==> config.mk <==
export PLATFORM = asap7
export DESIGN_NAME = autoconfig_zii_chain
export DESIGN_NICKNAME = d
export VERILOG_FILES = /design/src/rtl/autoconfig_zii_chain.sv
export SDC_FILE = /design/constraint.sdc
export NUM_CORES = 1
export LEC_CHECK = 0
export BUFFER_PORTS_ARGS = -buffer_cell BUFx2_ASAP7_75t_R
export CAP_MARGIN = 15
export CORE_MARGIN = 1
export CORE_UTILIZATION = 45
export CORNER = TC
export CTS_BUF_LIST = BUFx8_ASAP7_75t_R BUFx16f_ASAP7_75t_R
export CTS_CLUSTER_DIAMETER = 5
export DETAILED_ROUTE_END_ITERATION = 8
export PLACE_DENSITY = 0.72
export SLEW_MARGIN = 30
export SYNTH_ARGS = -nofsm -noshare
export SYNTH_HDL_FRONTEND = slang
export SYNTH_SLANG_ARGS = --single-unit
export TNS_END_PERCENT = 50
==> constraint.sdc <==
# times in ps, capacitances in fF
create_clock -name C7M -period 380 [get_ports C7M]
set_input_delay 38 -clock C7M [delete_from_list [all_inputs] [get_ports C7M]]
set_output_delay 38 -clock C7M [all_outputs]
set_load 1 [all_outputs]
==> src/rtl/autoconfig_zii_chain.sv <==
// Zorro II AutoConfig responder presenting NUM_BOARDS logical boards, one
// after another, in $E80000 space. Boards whose jumper (BOARD_EN) is off are
// skipped. Each board can be assigned a base or shut up. CFGOUT_n is released
// to the next card only after the last board has been resolved.
// Optional feature macro: AC_ROMVEC_EN (diag ROM flag and vector for boards
// selected by ROM_MASK).
module autoconfig_zii_chain #(
    parameter int                      NUM_BOARDS  = 2,
    parameter logic [15:0]             MANUF_ID    = 16'h082C,
    parameter logic [31:0]             SERIAL      = 32'h0,
    parameter logic [8*NUM_BOARDS-1:0] PROD_IDS    = {8'h02, 8'h01},
    parameter logic [3*NUM_BOARDS-1:0] SIZE_CODES  = {3'b000, 3'b100},
    parameter logic [NUM_BOARDS-1:0]   LINK_MASK   = 2'b01,
    parameter logic [NUM_BOARDS-1:0]   ROM_MASK    = 2'b10,
    parameter logic [15:0]             DIAG_OFFSET = 16'h0000
) (
    input  logic                      C7M,
    input  logic                      RESET_n,
    input  logic                      CFGIN_n,
    input  logic                      AS_CPU_n,
    input  logic                      DS_n,
    input  logic                      RW_n,
    input  logic [7:0]                A_HIGH,
    input  logic [5:0]                A_LOW,
    input  logic [3:0]                D_IN,
    input  logic [NUM_BOARDS-1:0]     BOARD_EN,
    output logic [3:0]                D_OUT,
    output logic                      D_OE,
    output logic [8*NUM_BOARDS-1:0]   BASE,
    output logic [NUM_BOARDS-1:0]     CONFIGURED_n,
    output logic                      CFGOUT_n
);

    localparam logic [1:0] LAST_IDX = 2'(NUM_BOARDS - 1);

    // Register offsets as seen on A[6:1] (byte offset / 2).
    localparam logic [5:0] REG_BASE_HI = 6'h24;
    localparam logic [5:0] REG_BASE_LO = 6'h25;
    localparam logic [5:0] REG_SHUTUP  = 6'h26;

    typedef enum logic [1:0] {
        ST_WAIT,
        ST_SKIP,
        ST_ACTIVE,
        ST_DONE
    } state_t;

    state_t      state, state_next;
    logic [1:0]  idx, idx_next;
    logic [3:0]  base_latch;
    logic        wr_done;
    logic        sel;
    logic        wr_fire;
    logic        do_latch;
    logic        do_assign;
    logic        do_advance;
    logic [7:0]  cur_prod;
    logic [2:0]  cur_size;
    logic        cur_link;
    logic        cur_en;
    logic        cur_rom;
    logic        rom_flag;
    logic [3:0]  rd_nyb;

    assign sel     = (A_HIGH == 8'hE8) & ~AS_CPU_n & ~CFGIN_n & (state == ST_ACTIVE);
    assign wr_fire = sel & ~RW_n & ~DS_n & ~wr_done;
    assign D_OE    = sel & RW_n;
    assign D_OUT   = D_OE ? rd_nyb : 4'hF;

`ifdef AC_ROMVEC_EN
    assign rom_flag = cur_rom;
`else
    logic unused_rom_cfg;
    assign unused_rom_cfg = ^{ROM_MASK, DIAG_OFFSET, cur_rom};
    assign rom_flag       = 1'b0;
`endif

    // Select the parameter slice of the board currently being presented.
    always_comb begin
        cur_prod = 8'h00;
        cur_size = 3'b000;
        cur_link = 1'b0;
        cur_en   = 1'b0;
        cur_rom  = 1'b0;
        for (int i = 0; i < NUM_BOARDS; i++) begin
            if (idx == i[1:0]) begin
                cur_prod = PROD_IDS[i*8 +: 8];
                cur_size = SIZE_CODES[i*3 +: 3];
                cur_link = LINK_MASK[i];
                cur_en   = BOARD_EN[i];
                cur_rom  = ROM_MASK[i];
            end
        end
    end

    // Read nybble for the selected register; everything but $00/$02/$40/$42 is inverted.
    always_comb begin
        rd_nyb = 4'hF;
        case (A_LOW)
            6'd0:  rd_nyb = {2'b11, cur_link, rom_flag};
            6'd1:  rd_nyb = {1'b0, cur_size};
            6'd2:  rd_nyb = ~cur_prod[7:4];
            6'd3:  rd_nyb = ~cur_prod[3:0];
            6'd4:  rd_nyb = ~4'b1000;
            6'd8:  rd_nyb = ~MANUF_ID[15:12];
            6'd9:  rd_nyb = ~MANUF_ID[11:8];
            6'd10: rd_nyb = ~MANUF_ID[7:4];
            6'd11: rd_nyb = ~MANUF_ID[3:0];
            6'd12: rd_nyb = ~SERIAL[31:28];
            6'd13: rd_nyb = ~SERIAL[27:24];
            6'd14: rd_nyb = ~SERIAL[23:20];
            6'd15: rd_nyb = ~SERIAL[19:16];
            6'd16: rd_nyb = ~SERIAL[15:12];
            6'd17: rd_nyb = ~SERIAL[11:8];
            6'd18: rd_nyb = ~SERIAL[7:4];
            6'd19: rd_nyb = ~SERIAL[3:0];
`ifdef AC_ROMVEC_EN
            6'd20: rd_nyb = cur_rom ? ~DIAG_OFFSET[15:12] : 4'hF;
            6'd21: rd_nyb = cur_rom ? ~DIAG_OFFSET[11:8]  : 4'hF;
            6'd22: rd_nyb = cur_rom ? ~DIAG_OFFSET[7:4]   : 4'hF;
            6'd23: rd_nyb = cur_rom ? ~DIAG_OFFSET[3:0]   : 4'hF;
`endif
            6'd32: rd_nyb = 4'h0;
            6'd33: rd_nyb = 4'h0;
            default: rd_nyb = 4'hF;
        endcase
    end

    // Chain sequencing: wait for CFGIN_n, skip absent boards, decode writes, advance.
    always_comb begin
        state_next = state;
        idx_next   = idx;
        do_latch   = 1'b0;
        do_assign  = 1'b0;
        do_advance = 1'b0;
        case (state)
            ST_WAIT: begin
                if (!CFGIN_n) state_next = ST_SKIP;
            end
            ST_SKIP: begin
                if (cur_en) state_next = ST_ACTIVE;
                else        do_advance = 1'b1;
            end
            ST_ACTIVE: begin
                if (wr_fire) begin
                    case (A_LOW)
                        REG_BASE_LO: do_latch = 1'b1;
                        REG_BASE_HI: begin
                            do_assign  = 1'b1;
                            do_advance = 1'b1;
                        end
                        REG_SHUTUP:  do_advance = 1'b1;
                        default:     ;
                    endcase
                end
            end
            ST_DONE: ;
            default: state_next = ST_WAIT;
        endcase
        if (do_advance) begin
            if (idx == LAST_IDX) begin
                state_next = ST_DONE;
            end else begin
                idx_next   = idx + 2'd1;
                state_next = ST_SKIP;
            end
        end
    end

    // State and board index registers.
    always_ff @(posedge C7M or negedge RESET_n) begin
        if (!RESET_n) begin
            state <= ST_WAIT;
            idx   <= 2'd0;
        end else begin
            state <= state_next;
            idx   <= idx_next;
        end
    end

    // One commit per bus cycle: the done flag holds off repeats until AS_CPU_n rises.
    always_ff @(posedge C7M or negedge RESET_n) begin
        if (!RESET_n)      wr_done <= 1'b0;
        else if (AS_CPU_n) wr_done <= 1'b0;
        else if (wr_fire)  wr_done <= 1'b1;
    end

    // Base low-nybble latch, cleared whenever the chain moves to another board.
    always_ff @(posedge C7M or negedge RESET_n) begin
        if (!RESET_n)        base_latch <= 4'h0;
        else if (do_advance) base_latch <= 4'h0;
        else if (do_latch)   base_latch <= D_IN;
    end

    // Record the assigned base and configured flag for the current board.
    always_ff @(posedge C7M or negedge RESET_n) begin
        if (!RESET_n) begin
            BASE         <= '0;
            CONFIGURED_n <= '1;
        end else if (do_assign) begin
            for (int i = 0; i < NUM_BOARDS; i++) begin
                if (idx == i[1:0]) begin
                    BASE[i*8 +: 8]  <= {D_IN, base_latch};
                    CONFIGURED_n[i] <= 1'b0;
                end
            end
        end
    end

    // Release the downstream chain one edge after the last board resolves.
    always_ff @(posedge C7M or negedge RESET_n) begin
        if (!RESET_n)               CFGOUT_n <= 1'b1;
        else if (state == ST_DONE)  CFGOUT_n <= 1'b0;
    end

endmodule

==> asap7_excerpts/config.mk <==
# Excerpt of asap7/config.mk
# The design's config.mk overrides what is set with ?=.
export DONT_USE_CELLS          = *x1p*_ASAP7* *xp*_ASAP7*
export DONT_USE_CELLS          += SDF* ICG*
export MIN_ROUTING_LAYER       ?= M2
export MIN_CLK_ROUTING_LAYER   ?= M4
export MAX_ROUTING_LAYER       ?= M7
==> asap7_excerpts/tech.lef <==
# Excerpt of asap7/lef/asap7_tech_1x_201209.lef
LAYER M1
  TYPE ROUTING ;
  DIRECTION VERTICAL ;
  PITCH 0.036 ;
  WIDTH 0.018 ;
END M1
LAYER M2
  TYPE ROUTING ;
  DIRECTION HORIZONTAL ;
  WIDTH 0.018 ;
  PITCH 0.045 0.036 ;
END M2
LAYER M3
  TYPE ROUTING ;
  DIRECTION VERTICAL ;
  PITCH 0.036 ;
  WIDTH 0.018 ;
END M3
LAYER M4
  TYPE ROUTING ;
  DIRECTION HORIZONTAL ;
  PITCH 0.048 ;
  WIDTH 0.024 ;
END M4
LAYER M5
  TYPE ROUTING ;
  DIRECTION VERTICAL ;
  PITCH 0.048 ;
  WIDTH 0.024 ;
END M5
LAYER M6
  TYPE ROUTING ;
  DIRECTION HORIZONTAL ;
  PITCH 0.064 ;
  WIDTH 0.032 ;
END M6
LAYER M7
  TYPE ROUTING ;
  DIRECTION VERTICAL ;
  PITCH 0.064 ;
  WIDTH 0.032 ;
  TYPE ROUTING ;
  DIRECTION VERTICAL ;
END M7
# Excerpt of asap7/lef/asap7sc7p5t_28_R_1x_220121a.lef
SITE asap7sc7p5t
  CLASS CORE ;
  SIZE 0.054 BY 0.270 ;
END asap7sc7p5t
==> asap7_excerpts/setRC.tcl <==
# Excerpt of asap7/setRC.tcl
# kohm/um and fF/um, for estimates until the routed wires are extracted.
set_layer_rc -layer M2 -resistance 4.62311E-02 -capacitance 1.84542E-01
set_layer_rc -layer M3 -resistance 3.63251E-02 -capacitance 1.53955E-01
set_layer_rc -layer M4 -resistance 2.03083E-02 -capacitance 1.89434E-01
set_layer_rc -layer M5 -resistance 1.93005E-02 -capacitance 1.71593E-01
set_layer_rc -layer M6 -resistance 1.18619E-02 -capacitance 1.76146E-01
set_layer_rc -layer M7 -resistance 1.25311E-02 -capacitance 1.47030E-01
set_wire_rc -signal -resistance 3.23151E-02 -capacitance 1.73323E-01
set_wire_rc -clock -resistance 5.13971E-02 -capacitance 1.44549E-01
==> asap7_excerpts/cells.lib <==
/* An excerpt, not the whole library; the values are those that the flow read. It holds, for a
   selection of cell families, the type with the most instances after synthesis (run 1). Some cells
   of the worst setup path after layout (run 1) are included. Some of that path's arcs have their
   delay table, in full. All files have the units and conditions of the first. Everything else is
   left out. */
/* asap7/lib/NLDM/asap7sc7p5t_INVBUF_RVT_TT_nldm_220122.lib.gz */
library (asap7sc7p5t_INVBUF_RVT_TT_nldm_211120) {
  delay_model : table_lookup;
  capacitive_load_unit (1,ff);
  leakage_power_unit : "1pW";
  time_unit : "1ps";
  voltage_unit : "1V";
  nom_temperature : 25;
  nom_voltage : 0.7;
  operating_conditions (PVT_0P7V_25C) {
    process : 1;
    temperature : 25;
    voltage : 0.7;
  }
  lu_table_template (delay_template_7x7_x1) {
    variable_1 : input_net_transition;
    variable_2 : total_output_net_capacitance;
  }
  cell (BUFx2_ASAP7_75t_R) {
    area : 0.0729;
    pin (Y) {
      direction : output;
      function : "A";
      timing () {
        related_pin : "A";
        timing_sense : positive_unate;
        timing_type : combinational;
        cell_fall (delay_template_7x7_x1) {
          index_1 ("5, 10, 20, 40, 80, 160, 320");
          index_2 ("1.44, 2.88, 5.76, 11.52, 23.04, 46.08, 92.16");
          values ( \
            "18.469, 21.5177, 26.7805, 36.4587, 55.2937, 92.8053, 167.651", \
            "20.1543, 23.2247, 28.4881, 38.1668, 57.0363, 94.5265, 169.396", \
            "23.8343, 26.8191, 32.0155, 41.7962, 60.6564, 98.2173, 173.081", \
            "30.2713, 33.4216, 38.7057, 48.4234, 67.1997, 104.667, 179.54", \
            "39.1506, 42.5447, 48.1008, 57.9234, 76.8625, 114.324, 189.127", \
            "51.4428, 55.2048, 61.1634, 71.2342, 90.1515, 127.804, 202.553", \
            "67.8243, 72.1925, 78.8022, 89.4095, 108.375, 145.638, 220.33" \
          );
        }
      }
    }
    pin (A) {
      direction : input;
      capacitance : 0.534279;
    }
  }
  cell (INVx1_ASAP7_75t_R) {
    area : 0.04374;
    leakage_power () {
      value : 51.1588;
    }
    pin (Y) {
      direction : output;
      function : "!A";
    }
    pin (A) {
      direction : input;
      capacitance : 0.619928;
    }
  }
}
/* asap7/lib/NLDM/asap7sc7p5t_OA_RVT_TT_nldm_211120.lib.gz */
library (asap7sc7p5t_OA_RVT_TT_nldm_211120) {
  cell (OA21x2_ASAP7_75t_R) {
    area : 0.10206;
    leakage_power () {
      value : 177.822;
    }
    pin (Y) {
      direction : output;
      function : "(A1 * B) + (A2 * B)";
    }
    pin (A1) {
      direction : input;
      capacitance : 0.554684;
    }
    pin (A2) {
      direction : input;
      capacitance : 0.584891;
    }
    pin (B) {
      direction : input;
      capacitance : 0.572654;
    }
  }
}
/* asap7/lib/NLDM/asap7sc7p5t_SEQ_RVT_TT_nldm_220123.lib */
library (asap7sc7p5t_SEQ_RVT_TT_nldm_220123) {
  cell (DFFASRHQNx1_ASAP7_75t_R) {
    area : 0.37908;
    leakage_power () {
      value : 288.555;
    }
    pin (QN) {
      direction : output;
      function : "IQN";
    }
    pin (CLK) {
      direction : input;
      capacitance : 0.462899;
    }
    pin (D) {
      direction : input;
      capacitance : 0.561679;
    }
    pin (RESETN) {
      direction : input;
      capacitance : 0.73979;
    }
    pin (SETN) {
      direction : input;
      capacitance : 1.07945;
    }
    ff (IQN,IQNN) {
      clear : "!SETN";
      clocked_on : "CLK";
      next_state : "!D";
      preset : "!RESETN";
    }
  }
}
/* asap7/lib/NLDM/asap7sc7p5t_SIMPLE_RVT_TT_nldm_211120.lib.gz */
library (asap7sc7p5t_SIMPLE_RVT_TT_nldm_211120) {
  lu_table_template (delay_template_7x7_x1) {
    variable_1 : input_net_transition;
    variable_2 : total_output_net_capacitance;
  }
  cell (OR4x1_ASAP7_75t_R) {
    area : 0.10206;
    pin (Y) {
      direction : output;
      function : "(A) + (B) + (C) + (D)";
      timing () {
        related_pin : "C";
        timing_sense : positive_unate;
        timing_type : combinational;
        cell_fall (delay_template_7x7_x1) {
          index_1 ("5, 10, 20, 40, 80, 160, 320");
          index_2 ("0.72, 1.44, 2.88, 5.76, 11.52, 23.04, 46.08");
          values ( \
            "35.9731, 40.037, 46.6531, 57.6871, 77.3839, 115.103, 189.812", \
            "37.0221, 41.0928, 47.6996, 58.7343, 78.4318, 116.153, 190.878", \
            "39.0437, 43.1296, 49.7185, 60.7637, 80.4681, 118.192, 192.902", \
            "42.902, 46.9748, 53.553, 64.5761, 84.3151, 121.999, 196.723", \
            "48.9047, 53.1594, 59.9944, 71.2785, 91.1183, 128.847, 203.599", \
            "57.799, 62.252, 69.3914, 80.9664, 101.113, 139.253, 214.079", \
            "72.4638, 77.395, 85.0351, 97.0847, 117.632, 155.857, 231.049" \
          );
        }
      }
    }
    pin (A) {
      direction : input;
      capacitance : 0.596175;
    }
    pin (B) {
      direction : input;
      capacitance : 0.551855;
    }
    pin (C) {
      direction : input;
      capacitance : 0.547777;
    }
    pin (D) {
      direction : input;
      capacitance : 0.567232;
    }
  }
}
# --- After elaboration in Yosys (flattened, before gate mapping) ---
# Cells that the tools add are included.
totals:
  n_memories: 0
  input_bits: 26
  rom_bits: 0
  latch_bits: 0
  out_inout_bits: 24
  ff_bits: 28
  ram_bits: 0
classes:
  add_sub_neg: 1
  n_eq_ne: 19
  shift: 0
  div_mod_pow: 0
  n_mux: 29
  n_bitwise: 15
  n_reduce_logical: 13
  n_lt_le_gt_ge: 0
  multipliers: 0
ops:
  columns: ["op", "count"]
  rows:
  - ["4-bit case mux with 8 select lines", 1]
  - ["6-bit == test (second input constant)", 5]
  - ["6-bit by 4-bit == test with 1-bit output (second input constant)", 3]
  - ["1-bit 2-to-1 mux", 16]
  - ["6-bit by 2-bit == test with 1-bit output (second input constant)", 2]
  - ["4-bit 2-to-1 mux", 3]
  - ["2-bit 2-to-1 mux", 5]
  - ["8-bit == test (second input constant)", 1]
  - ["1-bit AND", 7]
  - ["6-bit by 1-bit == test with 1-bit output (second input constant)", 1]
  - ["6-bit by 3-bit == test with 1-bit output (second input constant)", 1]
  - ["6-bit zero test", 1]
  - ["3-bit 2-to-1 mux", 2]
  - ["3-bit inequality test (second input constant)", 2]
  - ["1-bit NOT", 6]
  - ["2-bit AND reduction", 3]
  - ["2-bit OR reduction", 3]
  - ["2-bit by 1-bit == test with 1-bit output (second input constant)", 2]
  - ["2-bit == test (second input constant)", 2]
  - ["2-bit zero test", 2]
  - ["4-bit NOT", 1]
  - ["4-bit NOT (first input constant)", 1]
  - ["2-bit case mux with 2 select lines", 1]
  - ["2-bit nonzero test", 2]
  - ["4 further kinds", 4]

# --- Longest topological paths before layout ---
# Gate-level depths: netlist (run 1).
logic_depth:
  ltp_word: 11
  mapped_depth: 7
  depth_no_buf: 5

# --- Worst setup path after synthesis (run 1) ---
# Ideal clock, no wire load.
synth_timing:
  kind: "register to register"
  from: "register state[0]"
  to: "register idx[0]"
  path_stages_with_launch: 7
  path_slack_ps: 102.8
  required_time_ps: 357.2
  arrival_ps: 254.4
  n_path_buf: 1
  cell_sequence: "DFFASRHQNx1 > INVx3 > OR4x1 > OR4x2 > BUFx6f > OA211x2 > AOI21x1"
synth_via:
  elab_chain_cells: 8
  elab_cells_between_ends: 9
  classes_between: "eq/ne: 2; mux: 2; bitwise: 4; reduce/logical: 1"
synth_rtl:
  columns: ["element", "line", "source"]
  rows:
  - ["start: declaration", "48", "state_t state, state_next;"]
  - ["start signal: assignment", "176", "state <= state_next;"]
  - ["2-bit == test", "65, 136", null]
  - ["1-bit AND", "65", "assign sel = (A_HIGH == 8'hE8) & ~AS_CPU_n & ~CFGIN_n & (state == ST_ACTIVE);"]
  - ["1-bit AND (3 in a row)", "66", "assign wr_fire = sel & ~RW_n & ~DS_n & ~wr_done;"]
  - ["1-bit 2-to-1 mux", "145", "if (wr_fire) begin"]
  - ["1-bit case mux with 2 select lines (*)", "136", "case (state)"]
  - ["2-bit AND reduction (no line) (*)", null, null]
  - ["end signal: assignment", "177", "idx <= idx_next;"]
  - ["end: declaration", "49", "logic [1:0] idx, idx_next;"]
# Every way passes the cells marked *; elsewhere a longest branch is shown, timed or not.
# A chain may end at the register's enable or synchronous reset.

# --- Worst setup path in the final report (run 1) ---
layout_timing:
  from: "register state[0]"
  to: "output D_OUT[0]"
layout_via:
  elab_chain_cells: 4
layout_rtl:
  columns: ["element", "line", "source"]
  rows:
  - ["2-bit == test", "65", null]
  - ["1-bit AND", "65", null]
  - ["1-bit AND", "67", "assign D_OE = sel & RW_n;"]
  - ["4-bit 2-to-1 mux", "68", "assign D_OUT = D_OE ? rd_nyb : 4'hF;"]
  - ["end: declaration", "27", "output logic [3:0] D_OUT,"]
# No other way between the ends.

# --- Cells and area after synthesis (run 1), for the excerpt's cell types ---
synth_cells_by_type:
  columns: ["cell", "count", "total_area_um2"]
  rows:
  - ["INVx1", 44, 1.925]
  - ["DFFASRHQNx1", 28, 10.614]
  - ["OA21x2", 27, 2.756]
  - ["OR4x1", 21, 2.143]
  - ["BUFx2", 4, 0.292]
  - ["other types (27)", 68, 7.305]
  - ["total", 192, 25.034]

# --- Worst setup path after layout (run 1), arc by arc ---
# With extracted wires. A load is pins plus wire; the timer also models wire resistance, so a delay can differ from the table's value at that load.
layout_launch:
  kind: "register to output"
  launch_clk_at_ps: 46.5
layout_path_arcs:
  columns: ["cell", "pins", "edges", "wire_delay_in_ps", "in_slew_ps", "output_load_fF", "cell_delay_ps"]
  rows:
  - ["DFFASRHQNx1", "CLK -> QN", "rise -> rise", 0.0, 19.0, 5.18, 80.8]
  - ["INVx3", "A -> Y", "rise -> fall", 0.5, 60.6, 2.80, 16.6]
  - ["OR4x1", "B -> Y", "fall -> fall", 0.1, 19.0, 1.25, 40.3]
  - ["OR4x1", "C -> Y", "fall -> fall", 0.1, 18.5, 2.14, 46.0]
  - ["OR4x1", "C -> Y", "fall -> fall", 0.2, 24.5, 1.38, 43.6]
  - ["AO21x1", "B -> Y", "fall -> fall", 0.1, 18.8, 0.68, 24.1]
  - ["BUFx2", "A -> Y", "fall -> fall", 0.1, 9.6, 1.26, 19.6]
layout_capture:
  arrival_ps: 318.5
  required_time_ps: 342.0
  path_slack_ps: 23.5

==> summary.txt, run 1 <==
Run status
  – Status: finished, final reports clean

Route
  – Drt wl/cell: 1.59 µm
  – DR WL M3: 237 µm
  – M4 wire length: 60 µm
  – Vias per inst: 6.12
  – First-pass DRT Iterations: 3
  – DR vias: 1,934
  – Wl on M2: 185 µm
  – Drt drc: 0
  – ANT nets after route: 0
  – Final WL: 502 µm
  – Drt first-iter violations: 43

Global route
  – Largest net degree at the start of global routing: 29
  – Vias in the first global route: 1,861
  – Tot GR Track Use: 7.20%
  – First-pass GRT wire length: 835 µm
  – Total gr overflow: 0

Worst hold path
  – HP Class: input port to asynchronous set/reset pin

Place
  – # placed instances: 312
  – RD Place Congestion: 0.529
  – I/O Buffers: 49
  – Post-DP HPWL: 392 µm

Worst setup path
  – Largest stage delay, worst path: 81 ps
  – R2R Setup Slk: 75 ps
  – Critical-path maximum fanout: 5
  – Worst Path Arrival: 319 ps
  – FF-to-FF End: base_latch[0]
  – Required @ worst endpoint: 342 ps
  – Worst-path cell chain: INVx3 > OR4x1 > OR4x1 > OR4x1 > AO21x1 > BUFx2
  – Startpoint types: flop
  – Reg2reg start: state[0]
  – Most common cell on crit path: OR4x1
  – CP Launch Point: state[0]
  – Critical path class: flop to output pin
  – CP max-delay cell: DFFASRHQNx1
  – Reg2reg path depth: 5
  – Critical path destination: D_OUT[0]
  – Crit. End Element: output pin

Power and ir drop
  – Net Switching: 0.0390 mW
  – Logic gate share of total power: 14.4%
  – Peak supply drop: 1.58 mV
  – Net Sw Frac: 29.2%
  – Sequential share of power: 38.7%
  – Cell Pwr Density: 4320 nW/µm²
  – Clock share of power: 46.8%
  – Internal Power: 0.0946 mW
  – P_leak: 24.1 nW

Finish
  – Area grow syn2layout: 23.4%
  – Share of cells above drive strength 1: 38.2%
  – Fin cells: 316
  – Number of diodes: 0
  – Final Core Density: 57.3%
  – Layout filler cell count: 334
  – Final nets: 289

Floorplanning
  – Die Y: 9.46 µm
  – Die Wd: 9.46 µm
  – Die area: 89.5 µm²
  – Site Rows: 27
  – Core footprint: 53.9 µm²
  – # IOs: 50
  – Initial core utilization: 46.4%

Timing
  – Fmax: 2.81 GHz
  – Pins Over Slew Limit: 0
  – Min cycle time layout: 357 ps
  – Layout Skew: 2.55 ps
  – RSZ-0062 raised after global routing: no
  – Final Cycle Share: 93.8%
  – Setup Total Neg Slack: 0 ps
  – Fin. Hold Viols: 0
  – Final setup fails: 0
  – Slew HR: 60.4%
  – Worst-margin pin slew: 127 ps

Clocking
  – CTS tree: done
  – Longest Clk Path Bufs: 2
  – CTS Buf Count: 3
  – Skew-Pair Late Insertion Delay: 47 ps
  – Post-CTS setup repair buffer count: 0
  – Clk slew on worst S/H paths: 19 ps
  – Root Driver: BUFx8
  – Resize count post-CTS: 0
  – Clock Sinks: 28
  – H-tree depth: 1
  – Hold buffers post-CTS: 0

Synthesis
  – Sequential-to-total area share from yosys stat: 42.4%
  – Cell variety after synth: 32
  – Post-Syn Instances: 192
  – Register bit total from synthesis: 28
  – Most used DFF post-synth: DFFASRHQNx1
  – Mapped cell area: 25.0 µm²
  – Post-synth ARST share: 100%
  – Syn avg cell area: 0.130 µm²
  – Warnings from Yosys: 1

Job
  – Max Cap Violations: 0
==> registers in the layout, indices dropped and copies added, names as in the netlist <==
register      count
BASE             16
base_latch        4
CONFIGURED_n      2
wr_done           1
CFGOUT_n          1
idx               2
state             2
==> logic make-up after synthesis <==
kind of cell           count (synthesis)  share of synthesized area (%)
flip-flops                            28                           42.4
other                                  1                          0.175
AND/OR/NAND/NOR                       60                           24.2
buffers and inverters                 57                           13.1
AO/OA/AOI/OAI                         45                           19.5
XOR/XNOR                               1                          0.641
==> per-stage QoR <==
step | hold slack (ps) | setup slack [ps] | total power, mW | cell area, µm²
detailed placement | 59.9 | 76.3 | 0.0724 | 30.2
CTS | 11.6 | 23.4 | 0.134 | 30.9
global route | 11.4 | 13.1 | 0.137 | 30.9
global placement | 59.7 | 79.3 | 0.0724 | 30.2
finish | 9.15 | 23.5 | 0.134 | 30.9
floorplan | 11.3 | 103 | 0.0640 | 26.2
==> worst min path at each step <==
stage | depth (start not counted) | startpoint | to
final | 1 | RESET_n | BASE[1]
after global routing | 1 | RESET_n | BASE[1]
after CTS | 1 | RESET_n | BASE[1]
after detailed placement | 1 | CFGOUT_n | CFGOUT_n
after global placement | 1 | CONFIGURED_n[0] | CONFIGURED_n[0]
after floorplan | 0 | RESET_n | CFGOUT_n
==> synthesized netlist by cell type, drive strengths merged, types with 2 or more instances <==
master / number / area (µm²)
INV: 47 / 2.11
DFFASRHQN: 28 / 10.6
OA21: 27 / 2.76
OR4: 25 / 2.61
BUF: 10 / 1.17
NOR2: 8 / 0.700
AND4: 7 / 0.729
AO21: 7 / 0.612
OR3: 6 / 0.525
AO22: 4 / 0.583
NAND2: 4 / 0.350
AND2: 3 / 0.262
AND3: 3 / 0.262
AND5: 2 / 0.408
AOI21: 2 / 0.233
==> cell type report <==
cell class / count / area, µm² / area share (%)
inverters: 47 / 2.11 / 6.84
repair buffers: 49 / 3.57 / 11.6
well taps: 54 / 1.57 / 5.10
multi-input cells: 106 / 11.1 / 35.9
flip-flops and latches: 28 / 10.6 / 34.4
clock buffers: 4 / 0.700 / 2.27
tie cells: 28 / 1.22 / 3.96
==> power groups by stage <==
stage	clock, mW	sequential, mW	combinational (mW)
floorplan	0	0.0533	0.0107
global placement	0	0.0533	0.0191
detailed placement	0	0.0533	0.0191
CTS	0.0627	0.0518	0.0192
global route	0.0652	0.0517	0.0204
finish	0.0626	0.0518	0.0193
==> routing by layer <==
metal | vias up | share of wire [%] | global-route usage [%]
M6 | 0 | 0 | 0
M3 | 123 | 47 | 14.3
M1 | 766 | - | -
M2 | 1025 | 37 | 15.7
M5 | 0 | 3.8 | 2.32
M4 | 20 | 12 | 2.87
M7 | - | 0 | 0
==> cells in the final DEF (no fill, tap or decap), types with 2 or more instances in the layout <==
cell	n
AND3x1	3
BUFx2	49
DFFASRHQNx1	28
OA21x2	27
OR4x1	21
AO21x1	7
AO22x2	4
INVx1	44
AOI21x1	2
NAND2x1	4
TIEHIx1	28
BUFx8	4
AND4x1	6
NOR2x1	8
AND2x2	3
OR4x2	4
INVx2	2
OR3x1	6
==> critical path: cells and delay by family, from the launching register on <==
family	cells	cell delay, ps
AO/OA/AOI/OAI	1	24
buffers and inverters	2	36
flip-flops	1	81
AND/OR/NAND/NOR	3	130
Note: power is estimated with default switching activity, not from simulation.
==> run 2: changes to the inputs <==
Settings changed: CELL_PAD_IN_SITES_DETAIL_PLACEMENT from default to 1, CELL_PAD_IN_SITES_GLOBAL_PLACEMENT from default to 2, CORE_UTILIZATION 45 to 34, PLACE_DENSITY 0.72 to 0.83.
==> run 2 against run 1 <==
Against the previous run: sequential share of layout area fell by 0.26 points; non-clock buffer count stayed put; clock skew decreased by 0.37 ps; final area is 0.76% higher; largest power group unchanged.
==> summary.txt, run 2 (synthesis gave the netlist of run 1 again) <==
Worst setup path
  – Most common cell on crit path: OR4x1 (unchanged)
  – CP Launch Point: state[0] (unchanged)
  – Worst-path cell chain: INVx3 > OR4x1 > OR4x1 > OR4x1 > AO21x1 > BUFx2 (unchanged)
  – Largest stage delay, worst path: 81 ps (about the same)
  – Required @ worst endpoint: 342 ps (about the same)
  – Startpoint types: flop (unchanged)
  – Crit. End Element: output pin (unchanged)
  – Reg2reg start: state[0] (unchanged)
  – Worst Path Arrival: 319 ps (about the same)
  – Critical-path maximum fanout: 5 (unchanged)
  – CP max-delay cell: DFFASRHQNx1 (unchanged)
  – Critical path class: flop to output pin (unchanged)

Power and ir drop
  – Tot Pwr: 0.134 mW (about the same)
  – P_leak: 24.1 nW (unchanged)
  – Peak supply drop: 1.74 mV (was 1.58 mV)
  – Cell Pwr Density: 4310 nW/µm² (was 4320 nW/µm²)

Timing
  – Pins Over Slew Limit: 0 (unchanged)
  – Worst-margin pin slew: 130 ps (was 127 ps)
  – Final Cycle Share: 93.9% (was 93.8%)
  – Min cycle time layout: 357 ps (about the same)
  – Hold WS: 8.96 ps (was 9.15 ps)
  – Fin. Hold Viols: 0 (unchanged)
  – Layout Skew: 2.18 ps (was 2.55 ps)
  – Final Worst Setup Slack: 23.2 ps (was 23.5 ps)
  – RSZ-0062 raised after global routing: no (unchanged)
  – Fmax: 2.80 GHz (was 2.81 GHz)
  – Final setup fails: 0 (unchanged)
  – Slew HR: 59.3% (was 60.4%)
  – Setup Total Neg Slack: 0 ps (unchanged)

Finish
  – Max reg flops: 16 (unchanged)
  – Final nets: 289 (unchanged)
  – Fin cells: 324 (was 316)
  – Share of cells above drive strength 1: 38.2% (unchanged)
  – Final Core Density: 43.6% (was 57.3%)
  – Largest reg by FF count: BASE (unchanged)
  – Most common cell after layout, fill and taps aside: BUFx2 (unchanged)
  – Regs by FF count: BASE: 16 flops, base_latch: 4 flops (unchanged)
  – Commonest non-fill, non-tap cells in the layout: BUFx2 (49), INVx1 (44), DFFASRHQNx1 (28), TIEHIx1 (28), OA21x2 (27) (unchanged)
  – Number of diodes: 0 (unchanged)
  – Final Cell Area: 31.1 µm² (was 30.9 µm²)
  – Area grow syn2layout: 24.3% (was 23.4%)
  – Layout filler cell count: 513 (was 334)

Floorplanning
  – Die Y: 10.6 µm (was 9.46 µm)
  – Initial core utilization: 35.1% (was 46.4%)
  – Site Rows: 31 (was 27)
  – Die Wd: 10.6 µm (was 9.46 µm)
  – Die area: 112 µm² (was 89.5 µm²)
  – # IOs: 50 (unchanged)
  – Core footprint: 71.4 µm² (was 53.9 µm²)

Route
  – First-pass DRT Iterations: 3 (unchanged)
  – ANT nets after route: 0 (unchanged)
  – Drt first-iter violations: 13 (was 43)
  – Vias per inst: 6.08 (was 6.12)
  – Final WL: 565 µm (was 502 µm)
  – DR vias: 1,971 (was 1,934)
  – Drt wl/cell: 1.74 µm (was 1.59 µm)
  – Drt drc: 0 (unchanged)

Global route
  – Largest net degree at the start of global routing: 29 (unchanged)
  – Vias in the first global route: 1,947 (was 1,861)
  – First-pass GRT wire length: 912 µm (was 835 µm)
  – Tot GR Track Use: 6.30% (was 7.20%)
  – Total gr overflow: 0 (unchanged)

Clocking
  – Post-CTS setup repair buffer count: 0 (unchanged)
  – Skew-Pair Late Insertion Delay: 46 ps (was 47 ps)
  – H-tree depth: 1 (unchanged)
  – Clock Sinks: 28 (unchanged)
  – CTS tree: done (unchanged)
  – Clk slew on worst S/H paths: 19 ps (about the same)
  – Root Driver: BUFx8 (unchanged)
  – Longest Clk Path Bufs: 2 (unchanged)
  – CTS Buf Count: 3 (unchanged)
  – Hold buffers post-CTS: 0 (unchanged)
  – Resize count post-CTS: 0 (unchanged)

Place
  – Post-DP Area: 30.4 µm² (was 30.2 µm²)
  – Post-DP HPWL: 452 µm (was 392 µm)
  – Place WS: 74.2 ps (was 76.3 ps)
  – # placed instances: 320 (was 312)
  – RD Place Congestion: 0.536 (was 0.529)
  – I/O Buffers: 49 (unchanged)

Run status
  – Status: finished, final reports clean (unchanged)

Worst hold path
  – HP Class: input port to asynchronous set/reset pin (unchanged)

Job
  – Max Cap Violations: 0 (unchanged)
run 2: cell counts in the layout (fill, tap and decap cells not counted):
No cell type changed its count.
run 2: path summary, 6_finish.rpt:
kind	depth (start not counted)	end	slack (ps)
hold reg to reg	1	CONFIGURED_n[0]	59
setup / recovery	6	D_OUT[0]	23
max in group asynchronous	1	CFGOUT_n	310
min in group C7M	2	base_latch[1]	16
setup reg to reg	5	base_latch[0]	75
hold / removal	1	BASE[15]	9
run 2: worst max-delay path, delay by kind of cell, from the launching register on:
family	cells	cell delay (ps)
flip-flops	1	81
AND/OR/NAND/NOR	3	129
AO/OA/AOI/OAI	1	24
buffers and inverters	2	37
run 2: power breakdown:
part | switching [mW] | total (mW) | internal, mW | leakage, nW
sequential | 0.000341 | 0.0518 | 0.0515 | 4.23
combinational | 0.0121 | 0.0195 | 0.00734 | 19.0
clock | 0.0269 | 0.0628 | 0.0358 | 0.955
run 2: layer usage:
metal / part of all wire [%] / up-vias / GRT usage, % / wire length, µm
M4: 9.7 / 19 / 2.45 / 55
M2: 38 / 1094 / 13.4 / 212
M6: 0 / 0 / 0 / 0
M5: 3.0 / 0 / 1.90 / 17
M7: 0 / - / 0 / 0
M1: - / 766 / - / -
M3: 49 / 92 / 12.8 / 279
run 2: final cells by class:
class                      count  area [µm²]  share of cell area (%)
multi-input combinational    106        11.1                    35.6
sequential                    28        10.6                    34.1
timing repair buffer          49        3.57                    11.5
inverter                      47        2.11                    6.79
tap                           62        1.81                    5.81
tie                           28        1.22                    3.93
clock buffer                   4       0.700                    2.25
==> run 3: changes to the inputs <==
==> constraint.sdc (replaced) <==
# times in ps, capacitances in fF
create_clock -name C7M -period 380 [get_ports C7M]
set_input_delay 38 -clock C7M [delete_from_list [all_inputs] [get_ports C7M]]
set_output_delay 38 -clock C7M [all_outputs]
set_load 2 [all_outputs]
==> run 3 against run 2 <==
Against the previous run: final area is 0.56% lower; hold slack worse by 0.51 ps; worst setup slack worse by 5.3 ps; non-clock buffer count stayed put; clock-buffer cell count is 1 lower; wire length is 3.0% lower; critical path depth stayed put; utilization is 0.25 points lower; first-iteration DRC count grew to 3.1 times the previous value; final cell count is 0.31% lower; global-route usage is 0.13 points lower; sequential share of layout area is 0.19 points higher; largest power group is now sequential cells.
==> summary.txt, run 3 (synthesis gave the netlist of run 1 again) <==
Worst setup path
  – Critical path class: flop to output pin (unchanged)
  – CP Launch Point: state[0] (unchanged)
  – Critical-path maximum fanout: 5 (unchanged)
  – Worst Path Arrival: 324 ps (was 319 ps)
  – Worst-path cell chain: INVx3 > OR4x1 > OR4x1 > OR4x1 > AO21x1 > BUFx2 (unchanged)
  – Startpoint types: flop (unchanged)
  – Most common cell on crit path: OR4x1 (unchanged)
  – Largest stage delay, worst path: 82 ps (was 81 ps)
  – Reg2reg start: state[0] (unchanged)
  – Family with the most delay on the worst path: simple AND/OR/NAND/NOR gates (unchanged)
  – Crit. End Element: output pin (unchanged)
  – CP max-delay cell: DFFASRHQNx1 (unchanged)
  – Buf+Inv Stages, Crit Path: 2 (unchanged)
  – Required @ worst endpoint: 342 ps (about the same)

Route
  – First-pass DRT Iterations: 2 (was 3)
  – Drt wl/cell: 1.70 µm (was 1.74 µm)
  – Drt drc: 0 (unchanged)
  – DR vias: 1,956 (was 1,971)
  – Drt first-iter violations: 40 (was 13)
  – Vias per inst: 6.06 (was 6.08)
  – Final WL: 548 µm (was 565 µm)
  – ANT nets after route: 0 (unchanged)

Floorplanning
  – Site Rows: 31 (unchanged)
  – # IOs: 50 (unchanged)
  – Initial core utilization: 35.1% (unchanged)
  – Core footprint: 71.4 µm² (unchanged)
  – Die Y: 10.6 µm (unchanged)
  – Die Wd: 10.6 µm (unchanged)
  – Die area: 112 µm² (unchanged)

Power and ir drop
  – Clock share of power: 42.1% (was 46.8%)
  – Net Switching: 0.0371 mW (was 0.0394 mW)
  – Peak supply drop: 1.28 mV (was 1.74 mV)
  – Net Sw Frac: 30.2% (was 29.4%)
  – Internal Power: 0.0860 mW (was 0.0946 mW)
  – Cell Pwr Density: 3980 nW/µm² (was 4310 nW/µm²)
  – P_leak: 23.9 nW (was 24.1 nW)
  – Sequential share of power: 42.1% (was 38.6%)
  – Logic gate share of total power: 15.7% (was 14.5%)

Finish
  – Commonest non-fill, non-tap cells in the layout: BUFx2 (49), INVx1 (44), DFFASRHQNx1 (28), TIEHIx1 (28), OA21x2 (27) (unchanged)
  – Final Core Density: 43.3% (was 43.6%)
  – Regs by FF count: BASE: 16 flops, base_latch: 4 flops (unchanged)
  – Most common cell after layout, fill and taps aside: BUFx2 (unchanged)
  – Share of cells above drive strength 1: 37.9% (was 38.2%)
  – Area grow syn2layout: 23.6% (was 24.3%)
  – Final nets: 289 (unchanged)
  – Largest reg by FF count: BASE (unchanged)
  – Max reg flops: 16 (unchanged)
  – Fin cells: 323 (was 324)
  – Number of diodes: 0 (unchanged)
  – Final Cell Area: 31.0 µm² (was 31.1 µm²)

Clocking
  – Resize count post-CTS: 0 (unchanged)
  – Clock Sinks: 28 (unchanged)
  – Clk slew on worst S/H paths: 18 ps (was 19 ps)
  – Root Driver: BUFx8 (unchanged)
  – CTS Buf Count: 3 (unchanged)
  – H-tree depth: 1 (unchanged)
  – CTS tree: done (unchanged)
  – Longest Clk Path Bufs: 2 (unchanged)
  – Post-CTS setup repair buffer count: 0 (unchanged)
  – Skew-Pair Late Insertion Delay: 46 ps (about the same)
  – Hold buffers post-CTS: 0 (unchanged)

Timing
  – Fin. Hold Viols: 0 (unchanged)
  – Layout Skew: 2.54 ps (was 2.18 ps)
  – Final setup fails: 0 (unchanged)
  – Final Worst Setup Slack: 17.9 ps (was 23.2 ps)
  – Final Cycle Share: 95.3% (was 93.9%)
  – Fmax: 2.76 GHz (was 2.80 GHz)
  – RSZ-0062 raised after global routing: no (unchanged)
  – Slew HR: 59.8% (was 59.3%)
  – Worst-margin pin slew: 129 ps (was 130 ps)
  – Min cycle time layout: 362 ps (was 357 ps)
  – Pins Over Slew Limit: 0 (unchanged)
  – Setup Total Neg Slack: 0 ps (unchanged)

Place
  – Place WS: 72.1 ps (was 74.2 ps)
  – Post-DP HPWL: 433 µm (was 452 µm)
  – # placed instances: 320 (unchanged)
  – RD Place Congestion: 0.530 (was 0.536)
  – Post-DP Area: 30.4 µm² (unchanged)
  – I/O Buffers: 49 (unchanged)

Global route
  – Total gr overflow: 0 (unchanged)
  – Largest net degree at the start of global routing: 29 (unchanged)
  – Vias in the first global route: 1,970 (was 1,947)
  – First-pass GRT wire length: 894 µm (was 912 µm)
  – Tot GR Track Use: 6.17% (was 6.30%)

Worst hold path
  – HP Class: input port to asynchronous set/reset pin (unchanged)

Job
  – Max Cap Violations: 0 (unchanged)

Run status
  – Status: finished, final reports clean (unchanged)
-- run 3: worst reg2reg max path, delay by kind of cell, from the launching register on --
family | cells | stage delay, ps
simple gates | 2 | 119
compound gates | 2 | 85
flops | 1 | 82
buf+inv | 1 | 18
-- run 3: layer usage --
metal | part of all wire (%) | wire [µm] | GRT usage, %
M7 | 0 | 0 | 0
M6 | 0 | 0 | 0
M5 | 3.6 | 20 | 1.90
M4 | 10 | 56 | 2.52
M3 | 49 | 270 | 12.9
M2 | 37 | 201 | 12.7
-- run 3: final timing paths --
kind                                         to  slack [ps]  cells past startpoint
worst max-delay path                   D_OUT[2]          18                      6
max in group asynchronous       CONFIGURED_n[0]         310                      1
worst min register to register  CONFIGURED_n[0]          59                      1
worst min-delay path                    BASE[9]           8                      1
worst max register to register    base_latch[0]          70                      5
min in group C7M                        wr_done          15                      3
-- run 3: area by class of cell --
type	count	area [µm²]
fill	491	40.5
multi-input combinational	106	11.1
sequential	28	10.6
timing repair buffer	49	3.57
inverter	47	2.11
tap	62	1.81
tie	28	1.22
clock buffer	3	0.525
-- run 3: through the flow --
step           total power [mW]  hold WS, ps
2_1_floorplan            0.0640         11.3
3_3_place_gp             0.0727         59.5
3_5_place_dp             0.0727         59.6
4_1_cts                   0.124         12.6
5_1_grt                   0.128         13.2
6_report                  0.123         8.45
-- run 3: power groups by stage --
| stage | clock, mW | sequential [mW] | combinational [mW] |
|---|---|---|---|
| 2_1_floorplan | 0 | 0.0533 | 0.0107 |
| 3_3_place_gp | 0 | 0.0533 | 0.0194 |
| 3_5_place_dp | 0 | 0.0533 | 0.0194 |
| 4_1_cts | 0.0532 | 0.0519 | 0.0194 |
| 5_1_grt | 0.0553 | 0.0518 | 0.0207 |
| 6_report | 0.0519 | 0.0519 | 0.0194 |
